$ cat src/rtl/mem_stage.sv
// rtl/mem_stage.sv - MEM stage: branch resolve, req/ack data-memory port, MEM/WB register
module mem_stage #(
  parameter int DATA_W = 32,
  parameter int REG_W  = 5
) (
  input  logic              clk,
  input  logic              rst,
  input  logic              in_valid,
  input  logic              in_mem_read,
  input  logic              in_mem_write,
  input  logic              in_branch,
  input  logic              in_reg_write,
  input  logic              in_mem_to_reg,
  input  logic [DATA_W-1:0] inAdder,
  input  logic              inZf,
  input  logic [DATA_W-1:0] inOutAlu,
  input  logic [DATA_W-1:0] inRD2,
  input  logic [REG_W-1:0]  inMux5b,
  output logic              mem_req,
  output logic              mem_we,
  output logic [DATA_W-1:0] mem_addr,
  output logic [DATA_W-1:0] mem_wdata,
  input  logic [DATA_W-1:0] mem_rdata,
  input  logic              mem_ack,
  output logic              stall,
  output logic              pc_src,
  output logic [DATA_W-1:0] branch_target,
  output logic              addr_err,
  output logic              wb_valid,
  output logic              wb_reg_write,
  output logic              wb_mem_to_reg,
  output logic [DATA_W-1:0] wb_read_data,
  output logic [DATA_W-1:0] wb_alu_result,
  output logic [REG_W-1:0]  wb_rd
);

  typedef enum logic {IDLE, WAIT} stateT;

  stateT state, nextState;

  logic             memOp;
  logic             aligned;
  logic             heldRegWrite;
  logic             heldMemToReg;
  logic [REG_W-1:0] heldRd;

  assign memOp         = in_valid & (in_mem_read | in_mem_write);
  assign aligned       = (inOutAlu[1:0] == 2'b00);
  assign pc_src        = in_valid & in_branch & inZf;
  assign branch_target = inAdder;

  always_comb begin
    nextState = state;
    stall     = 1'b0;
    if (state == IDLE) begin
      if (memOp && aligned) begin
        stall     = 1'b1;
        nextState = WAIT;
      end
    end else begin
      if (mem_ack) begin
        nextState = IDLE;
      end else begin
        stall = 1'b1;
      end
    end
  end

  always_ff @(posedge clk) begin
    if (rst) begin
      state         <= IDLE;
      mem_req       <= 1'b0;
      mem_we        <= 1'b0;
      mem_addr      <= '0;
      mem_wdata     <= '0;
      addr_err      <= 1'b0;
      wb_valid      <= 1'b0;
      wb_reg_write  <= 1'b0;
      wb_mem_to_reg <= 1'b0;
      wb_read_data  <= '0;
      wb_alu_result <= '0;
      wb_rd         <= '0;
      heldRegWrite  <= 1'b0;
      heldMemToReg  <= 1'b0;
      heldRd        <= '0;
    end else begin
      state    <= nextState;
      addr_err <= 1'b0;
      if (state == IDLE) begin
        if (!memOp) begin
          wb_valid      <= in_valid;
          wb_reg_write  <= in_reg_write;
          wb_mem_to_reg <= in_mem_to_reg;
          wb_read_data  <= '0;
          wb_alu_result <= inOutAlu;
          wb_rd         <= inMux5b;
        end else if (aligned) begin
          mem_req      <= 1'b1;
          mem_we       <= in_mem_write;
          mem_addr     <= inOutAlu;
          mem_wdata    <= inRD2;
          heldRegWrite <= in_reg_write;
          heldMemToReg <= in_mem_to_reg;
          heldRd       <= inMux5b;
          wb_valid     <= 1'b0;
        end else begin
          // Misaligned: retire without touching memory and without a register write.
          addr_err      <= 1'b1;
          wb_valid      <= 1'b1;
          wb_reg_write  <= 1'b0;
          wb_mem_to_reg <= in_mem_to_reg;
          wb_read_data  <= '0;
          wb_alu_result <= inOutAlu;
          wb_rd         <= inMux5b;
        end
      end else begin
        if (mem_ack) begin
          mem_req       <= 1'b0;
          wb_valid      <= 1'b1;
          wb_reg_write  <= heldRegWrite;
          wb_mem_to_reg <= heldMemToReg;
          wb_read_data  <= mem_we ? '0 : mem_rdata;
          wb_alu_result <= mem_addr;
          wb_rd         <= heldRd;
        end else begin
          wb_valid <= 1'b0;
        end
      end
    end
  end

endmodule

$ cat config.mk
export PLATFORM = asap7
export DESIGN_NAME = mem_stage
export DESIGN_NICKNAME = d
export VERILOG_FILES = /design/src/rtl/mem_stage.sv
export SDC_FILE = /design/constraint.sdc
export NUM_CORES = 1
export LEC_CHECK = 0
export ABC_AREA = 1
export ABC_CLOCK_PERIOD_IN_PS = 306
export BUFFER_PORTS_ARGS = -buffer_cell BUFx4_ASAP7_75t_R
export CAP_MARGIN = 0
export CORE_AREA = 2 2 15.1 21.8
export CORNER = BC
export DETAILED_ROUTE_END_ITERATION = 12
export DIE_AREA = 0 0 17.1 23.8
export PLACE_DENSITY_LB_ADDON = 0.25
export SYNTH_ARGS = -nofsm -noshare
export SYNTH_HDL_FRONTEND = slang
export SYNTH_SLANG_ARGS = --single-unit
$ cat constraint.sdc
# times in ps, capacitances in fF
create_clock -name clk -period 306 [get_ports clk]
set_input_delay 45.9 -clock clk [delete_from_list [all_inputs] [get_ports clk]]
set_output_delay 45.9 -clock clk [all_outputs]
set_load 1 [all_outputs]
=== Yosys cells after proc, flatten, opt, wreduce, memory -nomap -nowiden ===
Index checks and enable logic that the tools add are counted.

* Equal/unequal tests: 2
* Muxes and demuxes: 32
* Bitwise gates (word level): 6
* Reductions and logical operators: 8

{| class="wikitable"
|+ Operator list
! operator !! count
|-
| 2-to-1 mux 32 bit || 9
|-
| 2-to-1 mux 5 bit || 4
|-
| 2-to-1 mux 1 bit || 19
|-
| AND reduction 3 bit || 2
|-
| nonzero test 2 bit || 2
|-
| AND 1 bit || 3
|-
| != test 3 bit (second input constant) || 1
|-
| OR reduction 3 bit || 1
|-
| zero test 2 bit || 1
|-
| != test 2 bit (second input constant) || 1
|-
| NOT 1 bit || 2
|-
| AND reduction 2 bit || 1
|-
| logical AND 1 bit || 1
|-
| bitwise OR 1 bit || 1
|}

* Flip-flop bits (word level): 147
* Input bits: 143
* Output and inout bits: 173
* Word-level logic and storage cells: 63

=== Depth between registers and ports, before layout ===
Gate-level depths: netlist of the first run.

* Word-level depth: 5
* Mapped depth: 8
* Gate-level depth less buffers: 5

=== Least setup slack after synthesis of the first run ===
OpenSTA, ideal clock, no wires.

* Path type: reg2out
* From: register state
* To: output port stall
* Arrival time: 125.3 ps
* Required time: 260.1 ps
* Slack: 134.8 ps
* Cell stages (with the launch flop): 7
* Path buffers: 3
* Path through: DFFHQNx1 > BUFx6f > NOR2x2 > INVx1 > OAI21x1 > BUFx4f > BUFx6f

* Cells in the longest elaborated chain, start to end: 1

{| class="wikitable"
|+ RTL lines
! what !! RTL line !! text
|-
| from (decl) || 39 || <nowiki>stateT state, nextState;</nowiki>
|-
| from (signal assigned) || 87 || <nowiki>state <= nextState;</nowiki>
|-
| 2-to-1 mux 1 bit || 55 || <nowiki>if (state == IDLE) begin</nowiki>
|-
| to (decl) || 25 || <nowiki>output logic stall,</nowiki>
|}

Every way passes these cells.

=== Worst setup path after layout of the first run ===
Ends and elaborated chain as after synthesis.

==> run summary, run 1 <==
fin nets = 1,279
Routed WL = 2820 µm
max_cap viols = 0
Clock Latency Late Sink = 63 ps
Hold Startpoint = inRD2[20]
DR WL M4 = 342 µm
yosys warns = 1
chip width = 17.1 µm
DRC viols = 0
Worst Hold Path Cells = 3
clock slew at reported path FFs = 13 ps
worst slew pin tran = 181 ps
number of synthesized register bits = 147
Crit path required time = 260 ps
vias in the first global route = 7,773
M3 routed WL = 1280 µm
M2 WL = 973 µm
clock skew = 3.29 ps
final setup vio count = 0
Vias/cell = 6.37
VDD IR-drop max = 4920 µV
Pins Over Slew Limit = 0
FF+latch area = 42.9 µm²
# rows = 72
post-DP HPWL = 2060 µm
post-synthesis sequential area ratio = 37.1%
DR WL/cell = 2.18 µm
slowest cell on the critical path = DFFHQNx2
first drt pass iteration count = 4
Synth Instances = 947
Routed Antenna Nets = 0
total CTS buffers = 17
IO buf count = 251
Post-CTS Hold Buffers = 0
Final Cycle Share = 74.8%
via count = 8,228
core area = 253 µm²
share of cells above drive strength 1 = 33.0%
grt ovf = 0
synthesized area per cell = 0.122 µm²
R2R cell count = 5
CP endpoint kind = primary output
post-synthesis cell type count = 21
worst hold path class = in2reg
Global Route Usage Sum = 8.38%
FMAX = 4370 MHz
CP Max Fanout = 7
commonest non-fill, non-tap cells in the layout = BUFx4, DFFHQNx1, INVx1
Crit path largest cell delay = 57 ps
Root Driver = BUFx4
Arr. time, crit path = 183 ps
crit path time final = 229 ps
drt initial violations = 109
P&R area growth vs syn = 25.0%
Clock Sinks = 147
Longest Clk Path Bufs = 2
fill count = 1,380
cell count after placement = 1,260
Mapped Nets = 1,090
full die area = 407 µm²
WHS Endpoint = mem_wdata[20]
Max H-tree Level = 4
area of the multi-input gates = 57.0 µm²
GPL Wtd Cong = 0.554
Die Y = 23.8 µm
leading cell type in the layout, fill and taps excluded = BUFx4
largest net degree at the start of global routing = 78
Leak Pwr = 90.0 nW
Post-Layout Cell Count = 1,291
Cell Chain, Critical Path = NAND2x1, OAI21x1, BUFx4
IO Pins = 316
RR Startpoint = state
P per Cell Area = 13,700 nW/µm²
FF-to-FF End = heldRegWrite
slew margin rel. = 43.6%
starting density of the core = 45.7%
# Post-CTS Setup Buffers = 0
synthesized cell area = 116 µm²
first-pass GRT wire length = 4310 µm
WS Path Type = reg2out
cts repair resizes = 0
RSZ-0062 raised after global routing = false
worst reg2reg setup slack = 79 ps
Critical Path Source Type = register
Antenna diodes = 0
status = complete, no violations
TritonCTS clock tree = done
Fin. Hold Viols = 0
setup TNS = 0 ps
[power by group]
part | switching (mW) | leakage [nW] | internal, mW
clock network | 0.294 | 5.90 | 0.554
registers | 0.0145 | 24.0 | 0.770
logic | 0.184 | 60.1 | 0.161
total | 0.492 | 90.0 | 1.48
[how the worst max path moves through the flow]
| stage | depth (start not counted) | slack [ps] | to | start |
|---|---|---|---|---|
| final | 3 | 77 | stall | state |
| after CTS | 3 | 74 | stall | state |
| after global routing | 3 | 68 | stall | state |
| after detailed placement | 7 | 92 | mem_wdata[18] | inOutAlu[0] |
| after floorplan | 6 | 135 | stall | state |
| after global placement | 7 | 93 | mem_wdata[25] | inOutAlu[0] |
[synth_stat cells]
cell      instances  area, µm²
NOR2x1          115       10.1
BUFx12f           7       1.84
AND2x2            2      0.175
OR2x2             1     0.0875
BUFx3             8      0.700
AO21x1          108       9.45
BUFx4f            7      0.816
AOI21x1          72       8.40
NOR2x2           70       10.2
OAI21x1          74       8.63
INVx3             1     0.0729
OA21x2            1      0.102
BUFx6f            3      0.437
AND3x1           35       3.06
DFFHQNx1        147       42.9
INVx1           144       6.30
NOR3x2            1      0.292
AND4x1            1      0.102
INVx2             1     0.0583
BUFx2            75       5.47
NAND2x1          74       6.47
[layout make-up]
type / instances / area share [%]
clock inverter: 3 / 0.151
multi-input combinational: 554 / 39.5
sequential: 147 / 29.7
timing repair buffer: 270 / 19.2
inverter: 146 / 4.47
clock buffer: 27 / 4.13
tap: 144 / 2.91
[metal layers]
layer / part of all wire (%) / GRT usage [%] / vias to the layer above
M5: 8.0 / 4.35 / 8
M4: 12 / 5.22 / 213
M3: 45 / 15.8 / 491
M2: 35 / 16.0 / 4242
M1: - / - / 3274
M6: 0.035 / 0.0148 / 0
M7: 0 / 0 / -
[critical path, delay by kind of cell, from the launching register on]
kind,cells,cell delay (ps)
DFF,1,57
buffers and inverters,1,23
and+or+nand+nor,1,26
AOI/OAI and AO/OA,1,15
[cells by family (layout without fill, tap and decap cells)]
group / after synthesis / after routing / share of synthesized area, %
DFF: 147 / 147 / 37.1
and+or+nand+nor: 299 / 299 / 26.3
buffers and inverters: 246 / 446 / 13.6
AOI/OAI and AO/OA: 255 / 255 / 23.0
[stage by stage]
stage          hold slack [ps]  area [µm²]  power [mW]  setup WS (ps)  utilization [%]
2_1_floorplan             43.0         116        1.04            135                -
3_3_place_gp              44.4         138        1.15           92.6             54.6
3_5_place_dp              44.8         138        1.15           92.1             54.6
4_1_cts                   1.03         144        1.99           73.7             57.1
5_1_grt                  0.317         144        2.03           68.1             57.1
6_report                  3.77         144        1.98           77.1             57.1
No activity file was read; power rests on OpenSTA's default activity.
==> run 2, diff against run 1 <==
Settings changed: ABC_CLOCK_PERIOD_IN_PS 306 to 233.
Clock period 306 ps to 233 ps, I/O delays scaled along.
==> run 2 against run 1 <==
Power increased by 29%. Count of clock-buffer cells in the layout increased by 1. Worst hold slack about the same. Routed wire length increased by 3.3%. Setup slack got worse by 70 ps. Largest cell class unchanged.
==> run summary, run 2 (synthesis results as in run 1) <==
Antenna diodes = 0
max_cap viols = 0
Fin. Hold Viols = 0
FMAX = 4420 MHz
VDD IR-drop max = 6170 µV
Routed Antenna Nets = 0
GPL Wtd Cong = 0.556
CP endpoint kind = register
Die Y = 23.8 µm
Sw Ratio = 25.8%
via count = 8,643
final setup vio count = 0
Cell Area, Placed = 140 µm²
Internal Power = 1.89 mW
Vias/cell = 6.17
share of cells above drive strength 1 = 38.9%
chip width = 17.1 µm
area of the multi-input gates = 57.0 µm²
first drt pass iteration count = 4
IO buf count = 251
R2R cell count = 7
setup TNS = 0 ps
Clock power frac = 40.2%
WS Path Type = reg2reg
reported net switching power = 0.659 mW
post-DP HPWL = 2130 µm
Comb power frac = 19.4%
Layout Utilization = 60.3%
Final Cycle Share = 97.0%
clock skew = 3.04 ps
Root Driver = BUFx4
full die area = 407 µm²
cts repair resizes = 0
largest net degree at the start of global routing = 72
Pins Over Slew Limit = 0
Arr. time, crit path = 281 ps
crit path time final = 226 ps
TritonCTS clock tree = done
fill count = 1,358
vias in the first global route = 8,342
worst reg2reg setup slack = 7 ps
worst slew pin tran = 149 ps
Global Route Usage Sum = 8.75%
DRC viols = 0
Routed WL = 2910 µm
DR WL/cell = 2.08 µm
fin nets = 1,386
clock slew at reported path FFs = 12 ps
dpl ws = 30.6 ps
Design Area, Final = 153 µm²
grt ovf = 0
IO Pins = 316
Longest Clk Path Bufs = 2
P&R area growth vs syn = 32.0%
Clock Sinks = 147
FF+latch area = 42.9 µm²
total CTS buffers = 17
# rows = 72
status = complete, no violations
RSZ-0062 raised after global routing = false
Clock Latency Late Sink = 63 ps
Post-Layout Cell Count = 1,400
Max H-tree Level = 4
worst hold path class = in2reg
cell count after placement = 1,268
core area = 253 µm²
slew margin rel. = 53.4%
Seq pwr share = 40.4%
commonest non-fill, non-tap cells in the layout = BUFx4, DFFHQNx1, INVx1
drt initial violations = 118
Leak Pwr = 96.3 nW
CP Max Fanout = 42
Crit path required time = 288 ps
first-pass GRT wire length = 4510 µm
Worst Hold Path Cells = 4
P per Cell Area = 16,700 nW/µm²
starting density of the core = 45.7%
leading cell type in the layout, fill and taps excluded = BUFx4
PnR worst setup slack = 6.95 ps
Critical Path Source Type = register
-- run 2: power by group through the flow --
| stage | Combinational [mW] | Clock [mW] | Sequential [mW] |
|---|---|---|---|
| floorplan | 0.306 | 0 | 1.06 |
| global placement | 0.460 | 0 | 1.06 |
| detailed placement | 0.461 | 0 | 1.06 |
| CTS | 0.494 | 1.04 | 1.03 |
| global route | 0.517 | 1.07 | 1.03 |
| finish | 0.494 | 1.03 | 1.03 |
-- run 2: critical path: stages, from the launching register on --
cell      delay (ps)
DFFHQNx2          49
BUFx3             26
INVx2             13
NOR3x2            12
BUFx3             30
AO21x1            34
AOI21x1            9
BUFx2             15
-- run 2: stage by stage --
step / hold slack [ps] / total power, mW
floorplan: 40.1 / 1.36
global placement: 43.9 / 1.52
detailed placement: 44.2 / 1.52
CTS: 0.442 / 2.56
global route: 0.0657 / 2.62
finish: 3.76 / 2.55
-- run 2: cell type report --
cell class              instances  share of cell area [%]
inverters                     146                    4.23
repair buffers                377                    23.8
clock buffers                  28                    3.51
well taps                     144                    2.75
flip-flops and latches        147                    28.1
clock inverters                 4                   0.210
multi-input cells             554                    37.4
-- run 2: what timing repair did --
action	CTS	global route
setup buffers	1	3
pin swaps	0	1
endpoints found under the hold margin	71	9
hold buffers	87	9
setup endpoints to repair	1	1
cloned	0	0
-- run 2: path summary, 6_finish.rpt --
| kind | startpoint | to |
|---|---|---|
| worst max-delay path | state | mem_addr[4] |
| worst min register to register | heldRegWrite | heldRegWrite |
| worst min-delay path | mem_rdata[13] | wb_read_data[13] |
| worst max register to register | state | mem_addr[4] |
-- run 2: per-layer routing --
metal  up-vias  track usage [%]  wire length [µm]
M7           -                0                 0
M6           0           0.0148                 0
M5           4             4.46               216
M4         204             5.21               340
M3         501             17.3              1380
M2        4444             16.0               981
M1        3490                -                 -
==> run 3, diff against run 2 <==
Settings changed: ABC_CLOCK_PERIOD_IN_PS 233 to 250, RECOVER_POWER set to 100.
Clock period 233 ps to 250 ps, I/O delays scaled along.
==> run 3 against run 2 <==
Largest power group unchanged. Global-route usage decreased by 0.14 points. Combinational power decreased by 8.5%. Non-clock buffer count decreased by 29. Critical path depth decreased by 2. Clock power decreased by 20%. Routed wire length decreased by 1.5%. Critical endpoint is now wb_alu_result[16]. Sequential power decreased by 7%. First-iteration DRC count decreased by 4.2%. Clock skew increased by 0.54 ps.
==> run summary, run 3 (synthesis results as in run 1) <==
status = complete, no violations
M2 WL = 989 µm
share of cells above drive strength 1 = 37.1%
Longest Clk Path Bufs = 2
TritonCTS clock tree = done
Vias/cell = 6.24
P per Cell Area = 15,000 nW/µm²
Die Y = 23.8 µm
Arr. time, crit path = 287 ps
crit path time final = 227 ps
clock slew at reported path FFs = 11 ps
Pins Over Slew Limit = 0
full die area = 407 µm²
FMAX = 4400 MHz
commonest non-fill, non-tap cells in the layout = BUFx4, DFFHQNx1, INVx1
post-DP HPWL = 2110 µm
WHS Endpoint = mem_we
Final Cycle Share = 91.0%
chip width = 17.1 µm
# rows = 72
starting density of the core = 45.7%
largest net degree at the start of global routing = 72
IO Pins = 316
DR WL M4 = 329 µm
max_cap viols = 0
first drt pass iteration count = 3
worst slew pin tran = 198 ps
core area = 253 µm²
cts repair resizes = 0
DRC viols = 0
final setup vio count = 0
fin nets = 1,357
DR WL/cell = 2.10 µm
CP Max Fanout = 48
total CTS buffers = 17
Root Driver = BUFx4
Max H-tree Level = 4
Fin. Hold Viols = 0
Crit path required time = 310 ps
drt initial violations = 113
Hold Startpoint = in_mem_write
grt ovf = 0
GPL Wtd Cong = 0.573
R2R cell count = 5
Critical Path Source Type = register
worst reg2reg setup slack = 23 ps
Final Total Pwr = 2.24 mW
first-pass GRT wire length = 4440 µm
Leak Pwr = 92.3 nW
M3 routed WL = 1340 µm
vias in the first global route = 8,036
VDD IR-drop max = 5030 µV
Routed Antenna Nets = 0
RSZ-0062 raised after global routing = false
FF-to-FF End = wb_alu_result[16]
leading cell type in the layout, fill and taps excluded = BUFx4
clock skew = 3.59 ps
Global Route Usage Sum = 8.61%
WS Path Type = reg2reg
Clock Sinks = 147
Worst Hold Path Cells = 4
slew margin rel. = 38.2%
fill count = 1,342
P&R area growth vs syn = 29.0%
RR Startpoint = state
worst hold path class = in2reg
IO buf count = 251
Antenna diodes = 0
CP endpoint kind = register
setup TNS = 0 ps
Clock Latency Late Sink = 64 ps
Routed WL = 2870 µm
via count = 8,536
==> run 3: cell types whose count changed in the layout (fill, tap and decap cells not counted), sizes merged <==
| cell | before | now |
|---|---|---|
| INV | 150 | 153 |
| BUF | 405 | 371 |
==> run 3: routing by layer <==
metal  global-route usage [%]  vias to the layer above
M1                          -                     3430
M2                       16.6                     4376
M3                       16.7                      518
M4                       4.72                      208
M5                       4.39                        4
M6                     0.0148                        0
M7                          0                        -
==> run 3: critical path, cell delays in order (launching register included) <==
cell and delay [ps]:
DFFHQNx1 57, BUFx2 68, NOR2x1 25, AO21x1 23, OAI21x1 15, NOR2x2 8
==> run 3: area by class of cell <==
| class | count | area (µm²) | area share [%] |
|---|---|---|---|
| clock buffers | 23 | 4.18 | 2.81 |
| clock inverters | 7 | 0.569 | 0.381 |
| inverters | 146 | 6.42 | 4.30 |
| multi-input cells | 554 | 57.0 | 38.3 |
| flip-flops and latches | 147 | 42.9 | 28.8 |
| well taps | 144 | 4.20 | 2.82 |
| repair buffers | 348 | 33.8 | 22.7 |
==> run 3: what timing repair did <==
| item | in CTS | in global routing |
|---|---|---|
| endpoints found under the setup margin | 1 | 0 |
| endpoints found under the hold margin | 70 | 0 |
| setup buffers | 1 | 0 |
| hold buffers | 71 | 0 |
==> run 3: through the flow <==
step | std cells | utilization, % | cell area (µm²) | worst slack (ps) | hold slack [ps]
finish | 1369 | 58.9 | 149 | 22.6 | 4.48
global route | 1369 | 58.9 | 149 | 14.4 | 1.33
detailed placement | 1267 | 55.0 | 139 | 44.6 | 44.5
global placement | 1267 | 55.0 | 139 | 46.8 | 44.8
CTS | 1369 | 59.0 | 149 | 32.3 | 1.47
floorplan | 947 | - | 116 | 87.2 | 42.7
==> run 3: worst max path at each step <==
stage | from | end | cells after the start
6_report | state | wb_alu_result[16] | 5
5_1_grt | state | wb_alu_result[16] | 5
4_1_cts | state | stall | 3
3_5_place_dp | inOutAlu[0] | wb_read_data[1] | 7
3_3_place_gp | inOutAlu[0] | wb_read_data[3] | 7
2_1_floorplan | state | stall | 6
==> run 3: report_power, final <==
part	leakage, nW	switching [mW]	total [mW]	internal [mW]
Sequential	24.0	0.0187	0.961	0.942
Combinational	64.0	0.232	0.452	0.220
Clock	4.28	0.360	0.828	0.468
